<file path="src/rtl/dmem_arbiter_if.sv">
// rtl/dmem_arbiter_if.sv - master, arbiter and data-memory signal bundle for dmem_arbiter
`timescale 1ns/1ps
interface dmem_arbiter_if;
    logic        m0_req;
    logic        m0_we;
    logic [31:0] m0_addr;
    logic [31:0] m0_wdata;
    logic        m0_ack;
    logic [31:0] m0_rdata;
    logic        m0_err;

    logic        m1_req;
    logic        m1_we;
    logic [31:0] m1_addr;
    logic [31:0] m1_wdata;
    logic        m1_ack;
    logic [31:0] m1_rdata;
    logic        m1_err;

    logic        CS;
    logic        DM_R;
    logic        DM_W;
    logic [31:0] addr;
    logic [31:0] data_w;
    logic [31:0] data_r;

    modport slave (
        input  m0_req, m0_we, m0_addr, m0_wdata,
        output m0_ack, m0_rdata, m0_err,
        input  m1_req, m1_we, m1_addr, m1_wdata,
        output m1_ack, m1_rdata, m1_err,
        output CS, DM_R, DM_W, addr, data_w,
        input  data_r
    );

    modport master (
        output m0_req, m0_we, m0_addr, m0_wdata,
        input  m0_ack, m0_rdata, m0_err,
        output m1_req, m1_we, m1_addr, m1_wdata,
        input  m1_ack, m1_rdata, m1_err,
        input  CS, DM_R, DM_W, addr, data_w,
        output data_r
    );
endinterface

</file>
<file path="src/rtl/dmem_arbiter.sv">
// rtl/dmem_arbiter.sv - round-robin two-master sequencer for the single-port data memory
// Optional address bounds check enabled by defining DMEM_ARB_BOUNDS_EN.
`timescale 1ns/1ps
module dmem_arbiter #(
    parameter int MEM_WORDS = 1024
) (
    input  logic           inclk,
    input  logic           rst_n,
    dmem_arbiter_if.slave  bus
);

`ifdef DMEM_ARB_BOUNDS_EN
    localparam bit BoundsEn = 1'b1;
`else
    localparam bit BoundsEn = 1'b0;
`endif

    typedef enum logic [1:0] {IDLE, ACCESS, DONE} state_t;

    state_t      state_q, state_d;
    logic        owner_q, owner_d;
    logic        last_q, last_d;
    logic        we_q, we_d;
    logic        rej_q, rej_d;
    logic [31:0] addr_q, addr_d;
    logic [31:0] wdata_q, wdata_d;
    logic [31:0] rdata0_q, rdata0_d;
    logic [31:0] rdata1_q, rdata1_d;

    logic        grant;
    logic        win;
    logic        sel_we;
    logic [31:0] sel_addr;
    logic [31:0] sel_wdata;
    logic        sel_rej;
    logic        cs;
    logic [31:0] cap;

    // In DONE only the port that was not just served may chain straight into ACCESS.
    always_comb begin
        grant = 1'b0;
        win   = 1'b0;
        case (state_q)
            IDLE: begin
                if (bus.m0_req && bus.m1_req) begin
                    grant = 1'b1;
                    win   = ~last_q;
                end else if (bus.m0_req) begin
                    grant = 1'b1;
                    win   = 1'b0;
                end else if (bus.m1_req) begin
                    grant = 1'b1;
                    win   = 1'b1;
                end
            end
            DONE: begin
                if (owner_q ? bus.m0_req : bus.m1_req) begin
                    grant = 1'b1;
                    win   = ~owner_q;
                end
            end
            default: ;
        endcase
    end

    assign sel_we    = win ? bus.m1_we    : bus.m0_we;
    assign sel_addr  = win ? bus.m1_addr  : bus.m0_addr;
    assign sel_wdata = win ? bus.m1_wdata : bus.m0_wdata;
    assign sel_rej   = BoundsEn && ({2'b00, sel_addr[31:2]} >= 32'(MEM_WORDS));

    assign cs  = (state_q == ACCESS) && !rej_q;
    assign cap = (we_q || rej_q) ? 32'h0 : bus.data_r;

    always_comb begin
        state_d  = state_q;
        owner_d  = owner_q;
        last_d   = last_q;
        we_d     = we_q;
        rej_d    = rej_q;
        addr_d   = addr_q;
        wdata_d  = wdata_q;
        rdata0_d = rdata0_q;
        rdata1_d = rdata1_q;
        case (state_q)
            IDLE, DONE: begin
                if (grant) begin
                    state_d = ACCESS;
                    owner_d = win;
                    last_d  = win;
                    we_d    = sel_we;
                    rej_d   = sel_rej;
                    addr_d  = sel_addr;
                    wdata_d = sel_wdata;
                end else begin
                    state_d = IDLE;
                end
            end
            ACCESS: begin
                state_d = DONE;
                if (owner_q) rdata1_d = cap;
                else         rdata0_d = cap;
            end
            default: state_d = IDLE;
        endcase
    end

    always_ff @(posedge inclk or negedge rst_n) begin
        if (!rst_n) begin
            state_q  <= IDLE;
            owner_q  <= 1'b1;
            last_q   <= 1'b1;
            we_q     <= 1'b0;
            rej_q    <= 1'b0;
            addr_q   <= 32'h0;
            wdata_q  <= 32'h0;
            rdata0_q <= 32'h0;
            rdata1_q <= 32'h0;
        end else begin
            state_q  <= state_d;
            owner_q  <= owner_d;
            last_q   <= last_d;
            we_q     <= we_d;
            rej_q    <= rej_d;
            addr_q   <= addr_d;
            wdata_q  <= wdata_d;
            rdata0_q <= rdata0_d;
            rdata1_q <= rdata1_d;
        end
    end

    assign bus.CS     = cs;
    assign bus.DM_R   = cs && !we_q;
    assign bus.DM_W   = cs && we_q;
    assign bus.addr   = addr_q;
    assign bus.data_w = wdata_q;

    assign bus.m0_ack   = (state_q == DONE) && !owner_q;
    assign bus.m1_ack   = (state_q == DONE) && owner_q;
    assign bus.m0_err   = bus.m0_ack && rej_q;
    assign bus.m1_err   = bus.m1_ack && rej_q;
    assign bus.m0_rdata = rdata0_q;
    assign bus.m1_rdata = rdata1_q;

endmodule

</file>
<file path="src/flat_wrapper.sv">
// flat-port wrapper written by rule: the top's interface ports become plain ports
module dmem_arbiter_flat 
#(
    parameter int MEM_WORDS = 1024
)
  (inclk, rst_n, bus_m0_req, bus_m0_we, bus_m0_addr, bus_m0_wdata, bus_m0_ack, bus_m0_rdata, bus_m0_err, bus_m1_req, bus_m1_we, bus_m1_addr, bus_m1_wdata, bus_m1_ack, bus_m1_rdata, bus_m1_err, bus_CS, bus_DM_R, bus_DM_W, bus_addr, bus_data_w, bus_data_r);
  dmem_arbiter_if bus_i ();
  input  logic inclk;
  input  logic rst_n;
  input wire logic [$bits(bus_i.m0_req)-1:0] bus_m0_req;
  input wire logic [$bits(bus_i.m0_we)-1:0] bus_m0_we;
  input wire logic [$bits(bus_i.m0_addr)-1:0] bus_m0_addr;
  input wire logic [$bits(bus_i.m0_wdata)-1:0] bus_m0_wdata;
  output wire logic [$bits(bus_i.m0_ack)-1:0] bus_m0_ack;
  output wire logic [$bits(bus_i.m0_rdata)-1:0] bus_m0_rdata;
  output wire logic [$bits(bus_i.m0_err)-1:0] bus_m0_err;
  input wire logic [$bits(bus_i.m1_req)-1:0] bus_m1_req;
  input wire logic [$bits(bus_i.m1_we)-1:0] bus_m1_we;
  input wire logic [$bits(bus_i.m1_addr)-1:0] bus_m1_addr;
  input wire logic [$bits(bus_i.m1_wdata)-1:0] bus_m1_wdata;
  output wire logic [$bits(bus_i.m1_ack)-1:0] bus_m1_ack;
  output wire logic [$bits(bus_i.m1_rdata)-1:0] bus_m1_rdata;
  output wire logic [$bits(bus_i.m1_err)-1:0] bus_m1_err;
  output wire logic [$bits(bus_i.CS)-1:0] bus_CS;
  output wire logic [$bits(bus_i.DM_R)-1:0] bus_DM_R;
  output wire logic [$bits(bus_i.DM_W)-1:0] bus_DM_W;
  output wire logic [$bits(bus_i.addr)-1:0] bus_addr;
  output wire logic [$bits(bus_i.data_w)-1:0] bus_data_w;
  input wire logic [$bits(bus_i.data_r)-1:0] bus_data_r;
  assign bus_i.m0_req = bus_m0_req;
  assign bus_i.m0_we = bus_m0_we;
  assign bus_i.m0_addr = bus_m0_addr;
  assign bus_i.m0_wdata = bus_m0_wdata;
  assign bus_m0_ack = bus_i.m0_ack;
  assign bus_m0_rdata = bus_i.m0_rdata;
  assign bus_m0_err = bus_i.m0_err;
  assign bus_i.m1_req = bus_m1_req;
  assign bus_i.m1_we = bus_m1_we;
  assign bus_i.m1_addr = bus_m1_addr;
  assign bus_i.m1_wdata = bus_m1_wdata;
  assign bus_m1_ack = bus_i.m1_ack;
  assign bus_m1_rdata = bus_i.m1_rdata;
  assign bus_m1_err = bus_i.m1_err;
  assign bus_CS = bus_i.CS;
  assign bus_DM_R = bus_i.DM_R;
  assign bus_DM_W = bus_i.DM_W;
  assign bus_addr = bus_i.addr;
  assign bus_data_w = bus_i.data_w;
  assign bus_i.data_r = bus_data_r;
  dmem_arbiter #(.MEM_WORDS(MEM_WORDS)) u_core (.inclk(inclk), .rst_n(rst_n), .bus(bus_i));
endmodule
</file>
<file path="config.mk">
export PLATFORM = asap7
export DESIGN_NAME = dmem_arbiter_flat
export DESIGN_NICKNAME = d
export VERILOG_FILES = /design/src/rtl/dmem_arbiter_if.sv /design/src/rtl/dmem_arbiter.sv /design/src/flat_wrapper.sv
export SDC_FILE = /design/constraint.sdc
export NUM_CORES = 1
export LEC_CHECK = 0
export BUFFER_PORTS_ARGS = -buffer_cell BUFx2_ASAP7_75t_R
export CAP_MARGIN = 15
export CORE_UTILIZATION = 25
export CORNER = WC
export CTS_BUF_LIST = BUFx2_ASAP7_75t_R BUFx4_ASAP7_75t_R BUFx8_ASAP7_75t_R
export CTS_CLUSTER_DIAMETER = 10
export DETAILED_ROUTE_END_ITERATION = 10
export PLACE_DENSITY = 0.49
export SETUP_SLACK_MARGIN = 50.0
export SYNTH_ARGS = -nofsm -noshare
export SYNTH_HDL_FRONTEND = slang
export SYNTH_SLANG_ARGS = --single-unit
</file>
<file path="constraint.sdc">
# times in ps, capacitances in fF
create_clock -name inclk -period 426 [get_ports inclk]
set_input_delay 21.3 -clock inclk [delete_from_list [all_inputs] [get_ports inclk]]
set_output_delay 21.3 -clock inclk [all_outputs]
set_load 3 [all_outputs]
</file>
; Yosys cells after proc, flatten, opt, wreduce, memory -nomap -nowiden
; Index checks and enable logic that the tools add are counted.
[totals]
reg_bits = 132
input_bits = 166
out_inout_bits = 135
elab_cells = 38
[op_classes]
n_eq_ne = 2
muxes = 16
bitwise_logic = 1
reduce_logical = 12
[op_table]
columns = operator, n
row1 = 2-to-1 mux 32 bit, 3
row2 = 2-to-1 mux 1 bit, 10
row3 = AND reduction 2 bit, 3
row4 = logical AND 1 bit, 5
row5 = case mux 1 bit (2 select lines), 2
row6 = case mux 2 bit (2 select lines), 1
row7 = == test 2 x 1 -> 1 bit (second input constant), 1
row8 = == test 2 bit (second input constant), 1
row9 = logical NOT 1 bit, 2
row10 = logical NOT 2 bit, 1
row11 = OR reduction 2 bit, 1
row12 = NOT 1 bit, 1

; Logic depth before layout (Yosys ltp)
[logic_depth]
ltp_word = 6
ltp_mapped = 6

; Worst setup path after synthesis
; OpenSTA, ideal clock, no wires.
[synth_timing]
path_kind = register to register
start = register u_core.last_q
end = register u_core.addr_q[23], in the netlist u_core.bus.addr[23]
arrival_ps = 343.0
required_ps = 391.4
slack_ps = 48.4
path_stages_with_launch = 7
path_buffers = 2
period_less_slack_ps = 377.6
path_cell_list = DFFASRHQNx1 > AND2x4 > AO211x2 > NAND2x2 > BUFx10 > BUFx12f > OA31x2
[synth_via]
elab_chain_cells = 4
[synth_rtl]
columns = element, line_no
row1 = from (decl), dmem_arbiter.sv:22  ; logic last_q, last_d;
row2 = from (signal assigned), dmem_arbiter.sv:121  ; last_q <= last_d;
row3 = 2-to-1 mux 1 bit or NOT 1 bit (tied branches), n/a
row4 = "2-to-1 mux 1 bit, on equally long branches", n/a
row5 = case mux 1 bit (2 select lines), dmem_arbiter.sv:43  ; case (state_q)
row6 = 2-to-1 mux 32 bit or AND reduction 2 bit (tied branches), n/a
row7 = to (signal assigned), dmem_arbiter.sv:124  ; addr_q <= addr_d;
row8 = to (decl), dmem_arbiter.sv:25  ; logic [31:0] addr_q, addr_d;
; Several ways; a longest one is shown, not always the timed one.
; A chain may end at the register's enable or synchronous reset.

; Worst setup path after layout
[layout_timing]
start = register u_core.state_q[1]
end = register u_core.wdata_q[29], in the netlist u_core.bus.data_w[29]
[layout_via]
elab_chain_cells = 3
[layout_rtl]
columns = element, line_no
row1 = from (decl), dmem_arbiter.sv:20  ; state_t state_q, state_d;
row2 = from (signal assigned), dmem_arbiter.sv:119  ; state_q <= state_d;
row3 = == test 2 bit or logical NOT 2 bit (tied branches), "dmem_arbiter.sv:43, dmem_arbiter.sv:84"
row4 = case mux 1 bit (2 select lines) or OR reduction 2 bit (tied branches), "dmem_arbiter.sv:43, dmem_arbiter.sv:84"
row5 = 2-to-1 mux 32 bit or AND reduction 2 bit (tied branches), n/a
row6 = to (signal assigned), dmem_arbiter.sv:125  ; wdata_q <= wdata_d;
row7 = to (decl), dmem_arbiter.sv:26  ; logic [31:0] wdata_q, wdata_d;
; Several ways; a longest one is shown, not always the timed one.

==> reports/metrics.csv <==
metric,value,unit
drtAntennaViolNets,0,
drv_cap,0,
clockBufferDepth,2,
root_buffer,BUFx4,
postPlaceCellArea,137.4,µm²
grt.overflow.total,0,
tns,0,ps
path_cells,BUFx3 > AO211x2 > NAND2x2 > BUFx6f > BUFx12f > OA31x2,
period_minus_slack,386.8,ps
area_delta_synth_final,60.33,%
synth_cell_types,20,
track_usage,8.174,%
first_iter_violations,267,
power.leakage,1796,nW
r2r_cells,6,
crit_path_max_incr_delay,115,ps
p_int,0.001125,W
ys_top_cells_by_area,"DFFASRHQNx1 46%, OA31x2 13%, AND3x1 11%",
syn_inst,745,
initial_core_util,25.44,%
outcome,completed,
hpwl,2351,µm
finalPower,0.001862,W
hold_class,in2reg,
yosysTopAreaCellShare,46.23,%
fmax,2585,MHz
rrSetupSlack,39,ps
critPathSlowestCell,DFFASRHQNx1,
hold_start,bus_m1_wdata[1],
rows,76,
skew,7.805,ps
clkSlewWorstSetupHoldPaths,26,ps
pwr-share-clk,13.2,%
end_kind,flop,
tightest_slew,184.5,ps
fp.dieW,22.81,µm
crit-reg2reg-capture,u_core.bus.data_w[29],
seq_area_frac_synth,46.23,%
ios,301,
setup_viol,0,
combPwrFrac,60.8,%
grt_pass1_vias,9714,
grt_max_degree,69,
core,425.5,µm²
viasPerCell,6.186,
cts_sinks,132,
cp_data_required_time,514,ps
mostFrequentLayoutCells,"686 x BUFx2, 135 x AND3x1, 132 x DFFASRHQNx1, 132 x TIEHIx1, 130 x INVx1",
final_area,173.5,µm²
htree_levels,4,
dr.pass1.iters,4,
drt_drc_violations_left,0,
insertion_delay,120,ps
drt-wirelength-per-cell,2.121,µm
ys_warn_count,1,
die_h,22.81,µm
period_share,90.80,%
diodes,0,
final_nets,1727,
drive_above_1_share,57.79,%
portBuffers,298,
worstSetupPathType,reg2reg,
finalHoldViolations,0,
maxSlewHeadroom,42.35,%
die-area,520.2,µm²
numCtsBuffers,17,
vias,10670,
synth.avg_cell_area,0.1453,µm²
r2r_start,u_core.state_q[1],
switchingPower,0.0007354,W
hold_depth,5,
p_per_area,10730,nW/µm²
yosysTopAreaCell,DFFASRHQNx1,
gp_congestion,0.5383,
grt_pass1_wl,5354,µm
startpoint_type,flop,
power.share.sequential,26.0,%
routed_wirelength,3659,µm
rsz0062_at_grt,yes,
switching_share,39.49,%
worstPathMaxFanout,10,
ir_worst_vdd,0.003941,V
drv_slew,0,
synth_seq_cells,132,
whs_endpoint,u_core.bus.data_w[1],
holdWs,8.520,ps
syn_area,108.2,µm²
final_common_cell,BUFx2,
cts_tree,built,
critPathArrivalTime,474,ps
==> synth_stat cells <==
cell type,count
BUFx10,1
BUFx2,43
BUFx3,15
BUFx12f,5
OR3x1,3
INVx1,132
AND3x1,135
TIELOx1,1
INVx2,2
AO21x1,130
NAND2x2,1
OA31x2,65
AND2x4,1
NAND2x1,1
OA21x2,68
TIEHIx1,1
DFFASRHQNx1,132
AND2x2,2
AO211x2,1
BUFx6f,6
==> area by class of cell <==
cell class,count,area [µm²]
clock buffers,23,3.645
clock inverters,8,0.6269
fillers,2113,252.0
inverters,134,5.963
multi-input cells,407,45.40
flip-flops and latches,132,50.04
well taps,152,4.432
tie cells,134,5.861
repair buffers,735,57.58
==> worst max-delay path, delay by kind of cell, from the launching register on <==
kind / cells / cell delay (ps)
and+or+nand+nor: 1 / 27
AOI/OAI and AO/OA: 2 / 92
DFF: 1 / 115
buffers and inverters: 3 / 117
==> cells by family after synthesis <==
kind of cell / count (synthesis) / share of synthesized area, %
DFF: 132 / 46.23
buffers and inverters: 204 / 11.76
and+or+nand+nor: 143 / 11.66
AOI/OAI and AO/OA: 264 / 30.27
other: 2 / 0.08082
==> layer usage <==
metal / vias to the layer above / wire [µm] / track usage [%] / share of wire, %
M1: 4005 / - / - / -
M2: 5811 / 1411 / 18.50 / 39
M3: 702 / 1679 / 15.24 / 46
M4: 152 / 412 / 3.867 / 11
M5: 0 / 156 / 2.692 / 4.3
M6: 0 / 0 / 0 / 0
M7: - / 0 / 0 / 0
==> sequential cells by signal, summed over array words and instances (netlist names) <==
| name | count |
|---|---|
| u_core.bus.addr | 32 |
| u_core.bus.data_w | 32 |
| u_core.bus.m1_rdata | 32 |
| u_core.state_q | 2 |
| u_core.last_q | 1 |
| u_core.bus.m0_rdata | 32 |
| u_core.we_q | 1 |
==> worst max-delay path by stage <==
stage,from,endpoint,slack (ps),cells after the start
2_1_floorplan,u_core.last_q,u_core.bus.addr[22],49,6
3_3_place_gp,u_core.last_q,u_core.bus.data_w[19],19,5
3_5_place_dp,u_core.last_q,u_core.bus.data_w[17],12,5
4_1_cts,u_core.last_q,u_core.bus.addr[13],42,5
5_1_grt,u_core.last_q,u_core.bus.m1_rdata[19],30,6
6_report,u_core.state_q[1],u_core.bus.data_w[29],39,6
==> through the flow <==
step	std cells	setup slack (ps)	util (%)
after floorplan	877	49.33	-
after global placement	1291	18.85	32.30
after detailed placement	1291	11.59	32.30
after CTS	1614	41.57	38.77
after global routing	1725	29.58	40.79
final	1725	39.20	40.79
==> repair_timing <==
action | 4_1_cts | 5_1_grt
setup endpoints to repair | 134 | 132
hold buffers | 270 | 107
pin swaps | 3 | 7
cloned | 5 | 2
endpoints found under the hold margin | 198 | 69
setup buffers | 17 | 2
==> power groups by stage <==
stage | combinational (W) | sequential [W] | clock [W]
after global placement | 0.000998 | 0.000491 | 0
final | 0.00113 | 0.000485 | 0.000246
after global routing | 0.00119 | 0.000490 | 0.000261
after detailed placement | 0.00100 | 0.000492 | 0
after CTS | 0.00111 | 0.000485 | 0.000251
after floorplan | 0.000775 | 0.000489 | 0
No activity file was read; power rests on OpenSTA's default activity.
